`src/rtl/div3_pkg.sv`:
```
// Shared types and constants for the divisible-by-3 arbiter slice.
package div3_pkg;

   typedef enum logic [1:0] {
      IDLE = 2'd0,
      EVAL = 2'd1,
      RESP = 2'd2
   } div3_state_t;

   localparam int DIV3_REM_W       = 2;
   localparam int DIV3_DEF_WIDTH   = 32;
   localparam int DIV3_DEF_NUM_REQ = 4;

   // a is a remainder (0..2), b a bit-pair value (0..3); sum is at most 5.
   function automatic logic [DIV3_REM_W-1:0] add_mod3(input logic [DIV3_REM_W-1:0] a,
                                                      input logic [1:0]            b);
      logic [2:0] s;
      s = {1'b0, a} + {1'b0, b};
      if (s >= 3'd3) s = s - 3'd3;
      return s[1:0];
   endfunction

endpackage

```
`src/rtl/div3_core.sv`:
```
// Combinational remainder-mod-3 of an unsigned WIDTH-bit operand.
module div3_core import div3_pkg::*; #(
   parameter int WIDTH = DIV3_DEF_WIDTH
) (
   input  logic [WIDTH-1:0]      num,
   output logic [DIV3_REM_W-1:0] rem,
   output logic                  div3
);

   localparam int NP = (WIDTH + 1) / 2;

   logic [2*NP-1:0]       num_x;
   logic [DIV3_REM_W-1:0] acc;

   assign num_x = (2*NP)'(num);

   // 4 == 1 (mod 3): every bit pair contributes its plain value 0..3.
   always_comb begin
      acc = '0;
      for (int p = 0; p < NP; p++) acc = add_mod3(acc, num_x[2*p +: 2]);
   end

   assign rem  = acc;
   assign div3 = (acc == '0);

endmodule

```
`src/rtl/div3_arbiter.sv`:
```
// Round-robin share of one div3_core among NUM_REQ requesters.
// DIV3_ARB_ABS_EN: treat operands as two's-complement and check |op|.
module div3_arbiter import div3_pkg::*; #(
   parameter int NUM_REQ = DIV3_DEF_NUM_REQ,
   parameter int WIDTH   = DIV3_DEF_WIDTH,
   parameter int ID_W    = $clog2(NUM_REQ)
) (
   input  logic                     clk,
   input  logic                     rst,
   input  logic [NUM_REQ-1:0]       req_valid,
   output logic [NUM_REQ-1:0]       req_ready,
   input  logic [NUM_REQ*WIDTH-1:0] req_num,
   output logic                     rsp_valid,
   input  logic                     rsp_ready,
   output logic [ID_W-1:0]          rsp_id,
   output logic                     rsp_div3,
   output logic [DIV3_REM_W-1:0]    rsp_rem,
   output logic                     busy
);

   localparam int IW = ID_W + 1;

   div3_state_t           state_q;
   logic [ID_W-1:0]       rr_ptr_q, rr_ptr_d, id_q, gnt_id, rsp_id_q;
   logic [WIDTH-1:0]      op_q, gnt_num, core_in;
   logic [IW-1:0]         scan;
   logic                  any_vld;
   logic [DIV3_REM_W-1:0] core_rem, rsp_rem_q;
   logic                  core_div3, rsp_div3_q, rsp_valid_q, busy_q;

   // Scan upward from rr_ptr_q with wrap; first valid requester wins.
   always_comb begin
      any_vld = 1'b0;
      gnt_id  = '0;
      scan    = '0;
      for (int k = 0; k < NUM_REQ; k++) begin
         scan = {1'b0, rr_ptr_q} + IW'(k);
         if (scan >= IW'(NUM_REQ)) scan = scan - IW'(NUM_REQ);
         if (!any_vld && req_valid[scan[ID_W-1:0]]) begin
            any_vld = 1'b1;
            gnt_id  = scan[ID_W-1:0];
         end
      end
   end

   always_comb begin
      gnt_num = '0;
      for (int i = 0; i < NUM_REQ; i++)
         if (gnt_id == ID_W'(i)) gnt_num = req_num[i*WIDTH +: WIDTH];
   end

   assign rr_ptr_d = (gnt_id == ID_W'(NUM_REQ-1)) ? '0 : gnt_id + 1'b1;

   always_comb begin
      req_ready = '0;
      if (!rst && state_q == IDLE && any_vld) req_ready[gnt_id] = 1'b1;
   end

`ifdef DIV3_ARB_ABS_EN
   assign core_in = (op_q ^ {WIDTH{op_q[WIDTH-1]}}) + WIDTH'(op_q[WIDTH-1]);
`else
   assign core_in = op_q;
`endif

   div3_core #(.WIDTH(WIDTH)) u_core (
      .num  (core_in),
      .rem  (core_rem),
      .div3 (core_div3)
   );

   always_ff @(posedge clk or posedge rst) begin
      if (rst) begin
         state_q     <= IDLE;
         rr_ptr_q    <= '0;
         op_q        <= '0;
         id_q        <= '0;
         rsp_id_q    <= '0;
         rsp_rem_q   <= '0;
         rsp_div3_q  <= 1'b0;
         rsp_valid_q <= 1'b0;
         busy_q      <= 1'b0;
      end else begin
         case (state_q)
            IDLE: if (any_vld) begin
               op_q     <= gnt_num;
               id_q     <= gnt_id;
               rr_ptr_q <= rr_ptr_d;
               busy_q   <= 1'b1;
               state_q  <= EVAL;
            end
            EVAL: begin
               rsp_rem_q   <= core_rem;
               rsp_div3_q  <= core_div3;
               rsp_id_q    <= id_q;
               rsp_valid_q <= 1'b1;
               state_q     <= RESP;
            end
            RESP: if (rsp_ready) begin
               rsp_valid_q <= 1'b0;
               busy_q      <= 1'b0;
               state_q     <= IDLE;
            end
            default: state_q <= IDLE;
         endcase
      end
   end

   assign rsp_valid = rsp_valid_q;
   assign rsp_id    = rsp_id_q;
   assign rsp_rem   = rsp_rem_q;
   assign rsp_div3  = rsp_div3_q;
   assign busy      = busy_q;

endmodule

```
`config.mk`:
```
export PLATFORM = ihp-sg13g2
export DESIGN_NAME = div3_arbiter
export DESIGN_NICKNAME = d
export VERILOG_FILES = /design/src/rtl/div3_pkg.sv /design/src/rtl/div3_core.sv /design/src/rtl/div3_arbiter.sv
export SDC_FILE = /design/constraint.sdc
export NUM_CORES = 1
export LEC_CHECK = 0
export BUFFER_PORTS_ARGS = -buffer_cell sg13g2_buf_2
export CORE_UTILIZATION = 62
export CTS_BUF_LIST = sg13g2_buf_2 sg13g2_buf_4 sg13g2_buf_8
export CTS_CLUSTER_DIAMETER = 100
export DETAILED_ROUTE_END_ITERATION = 12
export PLACE_DENSITY = 0.89
export SLEW_MARGIN = 20
export SYNTH_ARGS = -nofsm -noshare
export SYNTH_HDL_FRONTEND = slang
export SYNTH_SLANG_ARGS = --single-unit
```
`constraint.sdc`:
```
create_clock -name clk -period 10.7 [get_ports clk]
set_clock_uncertainty 0.05 [all_clocks]
set_input_delay 1.605 -clock clk [delete_from_list [all_inputs] [get_ports clk]]
set_output_delay 1.605 -clock clk [all_outputs]
set_load 0.02 [all_outputs]
```
# Yosys cells after proc, flatten, opt, wreduce, memory -nomap -nowiden
# Cells that the tools add are included.
# totals
ff_bits,45
latchBits,0
ram_bits,0
mem_bits_ro,0
out_inout_bits,11
word_cells,151
mem_count,0
# classes
n_addsub,39
multipliers,0
div,0
magnitude_cmp,26
n_eq_ne,7
shifts,0
n_mux,51
bitwise_logic,0
reduce_logical,19
# ops
operator,n
$mux 32,4
$mux 2,27
$add 2x2->3,15
$ge 3x2->1 const B,15
$sub 2x2->2 const B,16
$lt 2x3->1 const B,5
$mux 1,11
$ge 3x3->1 const B,3
$bmux 1 s2,4
$sub 2x1->2 const B,4
$add 2x2->3 const B,2
$eq 2x2->1 const B,3
$logic_and 1x1->1,6
$logic_not 2->1,3
$pmux 2 s3,1
$reduce_and 2->1,3
$eq 2x1->1 const B,2
$logic_not 1->1,4
$mux 4,1
$ne 2x2->1 const B,2
$pmux 1 s2,2
$reduce_bool 2->1,2
$add 2x1->3 const B,1
$ge 2x3->1 const B,1
5 further kinds,5

# Longest topological paths before layout
# Gate-level depths: netlist of run 1.
# logic_depth
depth_word,48
depth_mapped,35
depth_no_buf,24

# By module
# A second synthesis of run 1 with hierarchy kept.
# hier_totals
hier_cells,858
hier_area_um2,10155.2
# by_module_without_submodules
mod,n_inst,cells_per_inst,area_per_inst_um2,seq_area_each_um2
div3_arbiter,1,366,5296.8,2204.5
div3_core,1,492,4858.4,0.0

# Worst setup path after synthesis of run 1
# OpenSTA, ideal clock, no wires.
# synth_path
kind,input -> output
startpoint,input port req_valid[3]
endpoint,output port req_ready[1]
arrival_ns,2.828
t_required_ns,9.045
path_slack_ns,6.217
cell_stages,7
path_buffers,3
path_cell_list,a21oi_1 -> a221oi_1 -> buf_1 -> buf_1 -> buf_1 -> inv_1 -> nor4_1
# synth_between
elab_chain_cells,17
# synth_lines
item,line_no,rtl
start: declaration,div3_arbiter.sv:10,"input logic [NUM_REQ-1:0] req_valid,"
$bmux 1 s2,div3_arbiter.sv:39,if (!any_vld && req_valid[scan[ID_W-1:0]]) begin
$mux 1 (implied by the code),div3_arbiter.sv:39,
$mux 1,div3_arbiter.sv:39,
$logic_not 1->1,div3_arbiter.sv:39,
$logic_and 1x1->1,div3_arbiter.sv:39,
$mux 1,div3_arbiter.sv:39,
$logic_not 1->1,div3_arbiter.sv:39,
$logic_and 1x1->1,div3_arbiter.sv:39,
$mux 1,div3_arbiter.sv:39,
$logic_not 1->1,div3_arbiter.sv:39,
$logic_and 1x1->1,div3_arbiter.sv:39,
$mux 2,div3_arbiter.sv:39,
$lt 2x3->1 (implied by the code) or $ge 2x1->1 (tied branches),div3_arbiter.sv:56,if (!rst && state_q == IDLE && any_vld) req_ready[gnt_id] = 1'b1;
$logic_and 1x1->1 (implied by the code),div3_arbiter.sv:56,
$mux 1 (implied by the code),div3_arbiter.sv:56,
$demux 1 s2,div3_arbiter.sv:56,
$mux 4 *,div3_arbiter.sv:56,
end: declaration,div3_arbiter.sv:11,"output logic [NUM_REQ-1:0] req_ready,"
# Mark *: on every way between the ends. The rest lies on a longest branch, timed or not. The select of a mux whose other input is x is not followed.

# Final worst setup path of run 1
# layout_path
startpoint,register op_q[3] (netlist: core_in[3])
endpoint,register rsp_rem_q[1] (netlist: rsp_rem[1])
# layout_between
elab_chain_cells,45
# layout_lines
item,line_no,rtl
start: declaration,div3_arbiter.sv:25,"logic [WIDTH-1:0] op_q, gnt_num, core_in;"
start signal: assignment,div3_arbiter.sv:85,op_q <= gnt_num;
$add 2x2->3 *,div3_pkg.sv:18,"s = {1'b0, a} + {1'b0, b};"
$ge 3x2->1 or $sub 2x2->2 (tied branches),div3_pkg.sv:19,if (s >= 3'd3) s = s - 3'd3;
$mux 2 *,div3_pkg.sv:19,
$add 2x2->3 *,div3_pkg.sv:18,
$ge 3x2->1 or $sub 2x2->2 (tied branches),div3_pkg.sv:19,
$mux 2 *,div3_pkg.sv:19,
$add 2x2->3 *,div3_pkg.sv:18,
$ge 3x2->1 or $sub 2x2->2 (tied branches),div3_pkg.sv:19,
[... 29 more ...],n/a,
$ge 3x2->1 or $sub 2x2->2 (tied branches),div3_pkg.sv:19,
$mux 2 *,div3_pkg.sv:19,
$add 2x2->3 *,div3_pkg.sv:18,
$ge 3x2->1 or $sub 2x2->2 (tied branches),div3_pkg.sv:19,
$mux 2 *,div3_pkg.sv:19,
$add 2x2->3 *,div3_pkg.sv:18,
$ge 3x2->1 or $sub 2x2->2 (tied branches),div3_pkg.sv:19,
$mux 2 *,div3_pkg.sv:19,
end signal: assignment,div3_arbiter.sv:92,rsp_rem_q <= core_rem;
end: declaration,div3_arbiter.sv:28,"logic [DIV3_REM_W-1:0] core_rem, rsp_rem_q;"
# Mark *: on every way between the ends. The rest lies on a longest branch, timed or not.
# A chain may end at the register's enable or synchronous reset.

==> out/metrics.cfg, run 1 <==
[status]
status = complete, no violations

[clocking]
cts_root_buf = buf_4
hold_buffers = 0
cts_max_level = 3
cts-resized-gates = 0
post-cts-setup-buffers = 0
cts_num_sinks = 45
cts_buffer_depth = 2
path_clk_slew_ps = 50
clock_latency_ps = 230
numCtsBuffers = 9
cts_tree = done

[timing]
slew_viol_final = 0
worstMarginPinSlew_ps = 454
rsz0062_at_grt = no
drv_fanout = 0
fmax_mhz = 181
setup_viol = 0
finalHoldViolations = 0
period_share_pct = 51.7
hold_ws_ps = 271
fin_tns_setup_ps = 0
min_period_ps = 5540
slew_headroom_pct = 81.9

[detailed_routing]
first_pass_iters = 5
wl_metal2_um = 12300
postRouteAntennaNets = 0
wire_per_inst_um = 28.5
wl_metal4_um = 1770
drc = 0
routed_wl_um = 24100
route.metal3.wl_um = 10000
vias_per_cell = 7.17
via_count = 6067
drt-initial-drc-count = 875

[die]
ioPinCount = 146
coreArea_um2 = 15200
start_util_pct = 64.8
tap_cells = 0
die-area_um2 = 25900
dieWidth_um = 161
rows = 32
fp.dieH_um = 161

[cells_and_area]
nFillCells = 702
area_growth_pct = 11.5
post_route_cells_drive_above_1_share_pct = 20.2
diodes = 0
final_nets = 980
mostFrequentLayoutCells = buf_2, nand2_1, nor2_1
final_common_cell = buf_2
utilization_pct = 72.2

[synthesis]
synth.ff_latch_count = 45
ys_warn_count = 1
synth_nets = 846
synth_top_area_cell = dfrbpq_1
ys_seq_area_share_pct = 22.4
synth_cell_types = 38
syn_inst = 711
synth_flop_cell = dfrbpq_1
syn_area_um2 = 9850
synth.area.top_cells = dfrbpq_1, mux4_1, mux2_1
yosysTopAreaCellShare_pct = 22.4
avgSynthCellArea_um2 = 13.9

[critical_path]
crit_top_cell = a221oi_1
crit_type = reg -> reg
critPathArrivalTime_ps = 5590
max_stage_delay_ps = 390
cp_max_fo = 8
critPathRequiredTime_ps = 10750
endpoint_kind = flip-flop
cp_slowest_cell = nand4_1
start_kind = flip-flop

[placement]
dp_hpwl_um = 20200
port-buffer-count = 145
place_congestion = 0.644

[grt]
antenna_found_initial = 0
grt_first_pass_wirelength_um = 38300
grt_max_degree = 9
grt_pass1_vias = 5888
overflow = 0
grt_use_total_pct = 12.4

[min_path]
hold_path_class = reg -> reg

[job]
maxCapViolations = 0

-- metrics by stage --
stage	instances	worst slack (ps)	area, um2
global route	846	4690	11000
CTS	846	5290	11000
finish	846	5160	11000
global placement	834	5800	10800
floorplan	711	6220	9850
detailed placement	834	5280	10800
-- worst max-delay path, delay by kind of cell (launching register included) --
kind	cells	cell delay, ps
AND/OR/NAND/NOR	9	1820
flip-flops	1	200
buffers and inverters	3	560
multiplexers	3	610
AO/OA/AOI/OAI	12	2170
-- registers in the layout (all words and copies together), names as in the netlist --
name	count
rsp_rem	2
id_q	2
rsp_id	2
busy	1
rsp_div3	1
rsp_valid	1
state_q	2
rr_ptr_q	2
core_in	32
-- layout make-up --
cell class,count,area (um2),share of cell area [%]
Sequential cell,45,2200,20.1
Timing Repair Buffer,196,1690,15.3
Clock inverter,3,16.3,0.149
Inverter,27,152,1.39
Multi-Input combinational cell,566,6790,61.9
Clock buffer,9,131,1.19
-- metal layers --
metal	part of all wire, %	global-route usage [%]	vias up
Metal5	0.041	0	-
Metal1	-	-	2944
Metal3	42	17.7	345
Metal2	51	33.4	2776
Metal4	7.3	0.401	2
-- Yosys cell counts (5+ instances only) --
cell,instances
a221oi_1,34
nand2b_1,25
nand4_1,9
and4_1,13
mux4_1,32
or2_1,8
nand2_1,73
or4_1,5
buf_2,8
and3_1,8
nand3_1,31
a21oi_1,46
buf_8,7
xnor2_1,5
inv_1,26
nor2b_1,13
mux2_1,45
buf_1,52
o21ai_1,45
buf_4,6
nor3_1,34
a21o_1,9
dfrbpq_1,45
and2_1,23
a22oi_1,15
nor4_1,12
nor2_1,56
-- logic make-up after synthesis --
group	share of synthesized area [%]
flops	22.4
buf+inv	8.67
xor+xnor	1.33
simple gates	30.3
compound gates	16.6
mux	20.7
-- final timing paths --
check / startpoint / endpoint / slack, ps / depth (start not counted)
worst max-delay path: core_in[3]$_DFFE_PP0P_ / rsp_rem[1]$_DFFE_PP0P_ / 5160 / 27
worst min-delay path: core_in[20]$_DFFE_PP0P_ / core_in[20]$_DFFE_PP0P_ / 270 / 1
worst max register to register: core_in[3]$_DFFE_PP0P_ / rsp_rem[1]$_DFFE_PP0P_ / 5160 / 27
worst min register to register: core_in[20]$_DFFE_PP0P_ / core_in[20]$_DFFE_PP0P_ / 270 / 1
max in group asynchronous: rst / core_in[24]$_DFFE_PP0P_ / 8180 / 5
min in group asynchronous: rst / state_q[0]$_DFFE_PP0P_ / 1630 / 2
Power of run 1 is not shown: default switching activity piles up to over one toggle a cycle in this logic, so the estimate is an artifact.
==> inputs of run 2 (changes only) <==
Settings changed: ABC_AREA from default to 1, CORE_UTILIZATION 62 to 48, PLACE_DENSITY 0.89 to 0.79.
Clock period 10.7 ns to 4.62 ns, I/O delays scaled along.
==> out/metrics.cfg, run 2 <==
[grt]
antenna_found_initial = 0  ; unchanged
overflow = 0  ; unchanged
grt_first_pass_wirelength_um = 28000  ; -27%
grt_max_degree = 9  ; unchanged
grt_pass1_vias = 4493  ; -24%
grt_use_total_pct = 10.1  ; -2.3 points

[detailed_routing]
vias_per_cell = 6.09  ; -15%
first_pass_iters = 4  ; -1
routed_wl_um = 17600  ; -27%
wire_per_inst_um = 23.4  ; -18%
drt-initial-drc-count = 292  ; -67%
drc = 0  ; unchanged
postRouteAntennaNets = 0  ; unchanged
via_count = 4579  ; -25%

[min_path]
min_path_cells = 2  ; +1
hold_path_class = reg -> reg

[clocking]
cts_root_buf = buf_4
cts_num_sinks = 45  ; unchanged
clock_latency_ps = 240  ; about the same
hold_buffers = 0  ; unchanged
cts_tree = done
path_clk_slew_ps = 50  ; about the same
cts_buffer_depth = 2  ; unchanged
numCtsBuffers = 9  ; unchanged
cts_max_level = 3  ; unchanged

[cells_and_area]
mostFrequentLayoutCells = buf_2, nand2_1, buf_1
post_route_cells_drive_above_1_share_pct = 32.7  ; +13 points
final_common_cell = buf_2
nFillCells = 733  ; +4.4%
area_growth_pct = 29.4
largest_register_ffs = 32  ; unchanged
diodes = 0  ; unchanged
final_nets = 886  ; -9.6%

[synthesis]
syn_area_um2 = 6670  ; -32%
synth_top_area_cell = dfrbpq_1
synth.ff_latch_count = 45  ; unchanged
synth_flop_cell = dfrbpq_1
syn_inst = 543  ; -24%
ys_warn_count = 1  ; unchanged
synth_common_cells = nand2_1, nand3_1, inv_1
synth_nets = 678  ; -20%
yosysTopAreaCellShare_pct = 33.1  ; +11 points
synth.area.top_cells = dfrbpq_1, nand2_1, nand3_1
yosysMostFrequentCell = nand2_1
ys_seq_area_share_pct = 33.1  ; +11 points
synth_cell_types = 26  ; -32%
avgSynthCellArea_um2 = 12.3  ; -11%

[die]
dieWidth_um = 153  ; -5.1%
ioPinCount = 146  ; unchanged
coreArea_um2 = 13300  ; -12%
start_util_pct = 50.0  ; -15 points
fp.dieH_um = 153  ; -5.1%
rows = 30  ; -6.3%
tap_cells = 0  ; unchanged
die-area_um2 = 23400  ; -9.9%

[critical_path]
cp_num_cells = 59  ; +120%
crit_end = rsp_div3$_DFFE_PP0P_
r2r_start = core_in[0]$_DFFE_PP0P_
max_stage_delay_ps = 200  ; -190 ps
path_buf_inv = 9  ; +6
crit_type = reg -> reg
start_kind = flip-flop
crit_top_cell = nand3_1
cp_slowest_cell = dfrbpq_2
endpoint_kind = flip-flop
cp_max_fo = 4  ; -4
cpLargestDelayFamily = simple AND/OR/NAND/NOR gates
rr_worst_depth = 59  ; +120%
critPathArrivalTime_ps = 5270  ; -320 ps
critPathRequiredTime_ps = 4690  ; -6060 ps
crit_start = core_in[0]$_DFFE_PP0P_
ff2ff_setup_slack_ps = -580  ; -5750 ps
r2r-end = rsp_div3$_DFFE_PP0P_

[placement]
pre_cts_slack_ps = -406  ; -5690 ps
port-buffer-count = 145  ; unchanged
place_congestion = 0.549  ; -15%
dp_hpwl_um = 14500  ; -28%

[status]
status = complete, but fails checks
failed_checks = setup timing

[timing]
fin_ws_ps = -585  ; -5750 ps
rsz0062_at_grt = yes
min_period_ps = 5200  ; -331 ps
drv_fanout = 0  ; unchanged
slew_headroom_pct = 83.6  ; +1.7 points
fmax_mhz = 192  ; +6.4%
setup_viol = 3  ; +3
period_share_pct = 113  ; +61 points
finalHoldViolations = 0  ; unchanged
slew_viol_final = 0  ; unchanged
worstMarginPinSlew_ps = 412  ; -41.9 ps

[job]
maxCapViolations = 0  ; unchanged

==> run 2: changes by cell type after synthesis, sizes merged, moves of 17 or more <==
| cell | before | now |
|---|---|---|
| o21ai | 45 | 9 |
| nand2 | 77 | 148 |
| nor2 | 57 | 24 |
| inv | 27 | 60 |
| nand2b | 25 | 8 |
| a22oi | 15 | 37 |
| buf | 73 | 23 |
| nor3 | 36 | 3 |
| mux2 | 45 | 1 |
| nand3 | 31 | 58 |
| mux4 | 32 | 0 |
==> run 2: what timing repair did <==
| action | in CTS | in global routing |
|---|---|---|
| setup buffers | 14 | 6 |
| setup endpoints to repair | 3 | 3 |
| resized for setup | 20 | 11 |
| pin swaps | 34 | 9 |
==> run 2: cell families after synthesis <==
kind of cell | synth area share, %
simple gates | 38.7
buf+inv | 7.73
flops | 33.1
mux | 0.272
xor+xnor | 0.218
compound gates | 20.0
==> run 2: area by class of cell <==
| class | count | area [um2] | share of cell area [%] |
|---|---|---|---|
| inverter | 60 | 345 | 4.00 |
| multi-input combinational | 415 | 4040 | 46.8 |
| clock buffer | 9 | 131 | 1.51 |
| timing repair buffer | 220 | 1890 | 21.9 |
| sequential | 45 | 2210 | 25.6 |
| clock inverter | 3 | 16.3 | 0.189 |
==> run 2: layer usage <==
| metal | track usage (%) | vias to the layer above | wire length (um) |
|---|---|---|---|
| Metal4 | 0.0780 | 0 | 838 |
| Metal1 | - | 2339 | - |
| Metal3 | 14.7 | 170 | 7080 |
| Metal2 | 27.2 | 2070 | 9720 |
| Metal5 | 0 | - | 0 |
==> run 2: worst min-delay path by stage <==
stage,startpoint,to
floorplan,id_q[0]$_DFFE_PP0P_,rsp_id[0]$_DFFE_PP0P_
global placement,rsp_valid$_DFFE_PP0P_,rsp_valid$_DFFE_PP0P_
detailed placement,rsp_div3$_DFFE_PP0P_,rsp_div3$_DFFE_PP0P_
CTS,id_q[0]$_DFFE_PP0P_,rsp_id[0]$_DFFE_PP0P_
global route,id_q[0]$_DFFE_PP0P_,rsp_id[0]$_DFFE_PP0P_
finish,id_q[0]$_DFFE_PP0P_,rsp_id[0]$_DFFE_PP0P_
==> run 2: worst register-to-register path, delay by kind of cell (launching register included) <==
| family | cells | stage delay (ps) |
|---|---|---|
| compound gates | 1 | 80 |
| simple gates | 49 | 3980 |
| buf+inv | 9 | 790 |
| flops | 1 | 200 |
==> run 2: per-stage QoR <==
stage	area, um2	TNS [ps]	std cells	utilization [%]	hold WS (ps)
global placement	8210	-194	720	61.6	230
detailed placement	8210	-1160	720	61.6	240
CTS	8540	-1000	746	64.0	250
finish	8630	-1740	752	64.7	245
floorplan	6670	0	543	-	220
global route	8630	-3350	752	64.7	261
Power of run 2 is left out for the same reason.
==> inputs of run 3 (changes only) <==
Settings changed: SKIP_CTS_REPAIR_TIMING from default to 1.
==> out/metrics.cfg, run 3 (synthesis results as in run 2) <==
[die]
fp.dieH_um = 153  ; unchanged
dieWidth_um = 153  ; unchanged
tap_cells = 0  ; unchanged
rows = 30  ; unchanged
coreArea_um2 = 13300  ; unchanged
ioPinCount = 146  ; unchanged
die-area_um2 = 23400  ; unchanged
start_util_pct = 50.0  ; unchanged

[detailed_routing]
wire_per_inst_um = 23.8  ; +1.4%
wl_metal4_um = 795  ; -5.1%
drc = 0  ; unchanged
route.metal3.wl_um = 6990  ; -1.2%
via_count = 4508  ; -1.6%
drt-initial-drc-count = 299  ; +2.4%
wl_metal2_um = 9840  ; +1.2%
routed_wl_um = 17700  ; +0.19%
postRouteAntennaNets = 0  ; unchanged
vias_per_cell = 6.07  ; -0.36%
first_pass_iters = 4  ; unchanged

[cells_and_area]
nFillCells = 740  ; +0.95%
utilization_pct = 64.3  ; -0.42 points
largest_register_ffs = 32  ; unchanged
mostFrequentLayoutCells = buf_2, nand2_1, nand2_2
area_growth_pct = 28.5
seq_area_um2 = 2210  ; unchanged
final_common_cell = buf_2
multi_input_area_um2 = 4050  ; +0.40%
final_nets = 877  ; -1.0%
post_route_cells_drive_above_1_share_pct = 33.2  ; +0.53 points
diodes = 0  ; unchanged
fin_cells = 743  ; -1.2%

[critical_path]
start_kind = flip-flop
max_stage_delay_ps = 200  ; about the same
critPathArrivalTime_ps = 5310  ; +40 ps
path_buf_inv = 7  ; -2
endpoint_kind = flip-flop
cp_slowest_cell = dfrbpq_2
critPathRequiredTime_ps = 4690  ; about the same
crit_type = reg -> reg
cpLargestDelayFamily = simple AND/OR/NAND/NOR gates
cp_max_fo = 4  ; unchanged
crit_top_cell = nand3_1

[clocking]
cts_num_sinks = 45  ; unchanged
cts_max_level = 3  ; unchanged
numCtsBuffers = 9  ; unchanged
cts_root_buf = buf_4
path_clk_slew_ps = 50  ; about the same
clock_latency_ps = 230  ; about the same
cts_buffer_depth = 2  ; unchanged
cts_tree = done

[job]
maxCapViolations = 0  ; unchanged

[placement]
place_congestion = 0.549  ; unchanged
port-buffer-count = 145  ; unchanged
dpl.cell_count = 720  ; unchanged
dp_hpwl_um = 14500  ; unchanged

[timing]
setup_viol = 3  ; unchanged
hold_ws_ps = 245  ; -0.0190 ps
fin_ws_ps = -620  ; -34.7 ps
rsz0062_at_grt = yes
drv_fanout = 0  ; unchanged
min_period_ps = 5240  ; +34.7 ps
slew_headroom_pct = 83.8  ; +0.21 points
worstMarginPinSlew_ps = 406  ; -5.37 ps
slew_viol_final = 0  ; unchanged
period_share_pct = 113  ; +0.75 points
fmax_mhz = 191  ; -0.66%
finalHoldViolations = 0  ; unchanged

[grt]
overflow = 0  ; unchanged
grt_pass1_vias = 4415  ; -1.7%
grt_max_degree = 9  ; unchanged
grt_first_pass_wirelength_um = 27300  ; -2.6%
antenna_found_initial = 0  ; unchanged
grt_use_total_pct = 9.86  ; -0.25 points

[status]
status = complete, but fails checks
failed_checks = setup timing

[min_path]
hold_path_class = reg -> reg

-- run 3: path summary, 6_finish.rpt --
path | from | end | slack, ps | depth (start not counted)
max in group asynchronous | rst | core_in[23]$_DFFE_PP0P_ | 2980 | 5
worst max-delay path | core_in[0]$_DFFE_PP0P_ | rsp_rem[1]$_DFFE_PP0P_ | -620 | 57
worst min-delay path | id_q[0]$_DFFE_PP0P_ | rsp_id[0]$_DFFE_PP0P_ | 250 | 2
min in group asynchronous | rst | rr_ptr_q[0]$_DFFE_PP0P_ | 740 | 2
worst min register to register | id_q[0]$_DFFE_PP0P_ | rsp_id[0]$_DFFE_PP0P_ | 250 | 2
worst max register to register | core_in[0]$_DFFE_PP0P_ | rsp_rem[1]$_DFFE_PP0P_ | -620 | 57
-- run 3: metrics by stage --
step                      setup WS, ps  cell area [um2]  TNS (ps)
after floorplan                    228             6670         0
after detailed placement          -406             8210     -1160
final                             -620             8570     -1830
after global routing             -1180             8570     -3500
after global placement           -67.6             8210      -194
after CTS                         -445             8360     -1320
-- run 3: final cells by class --
| cell class | instances | share of cell area (%) |
|---|---|---|
| clock inverters | 3 | 0.191 |
| repair buffers | 211 | 21.2 |
| flip-flops and latches | 45 | 25.8 |
| multi-input cells | 415 | 47.3 |
| inverters | 60 | 4.00 |
| clock buffers | 9 | 1.52 |
-- run 3: layer usage --
layer,GRT usage [%],share of wire (%),vias up
Metal5,0,0.23,-
Metal1,-,-,2319
Metal3,14.5,40,144
Metal2,26.2,56,2043
Metal4,0.117,4.5,2
-- run 3: worst min-delay path, stage by stage, from the launching register on --
cell,delay [ps]
dfrbpq_1,180
inv_1,40
a21oi_1,50
Power of run 3 is left out for the same reason.
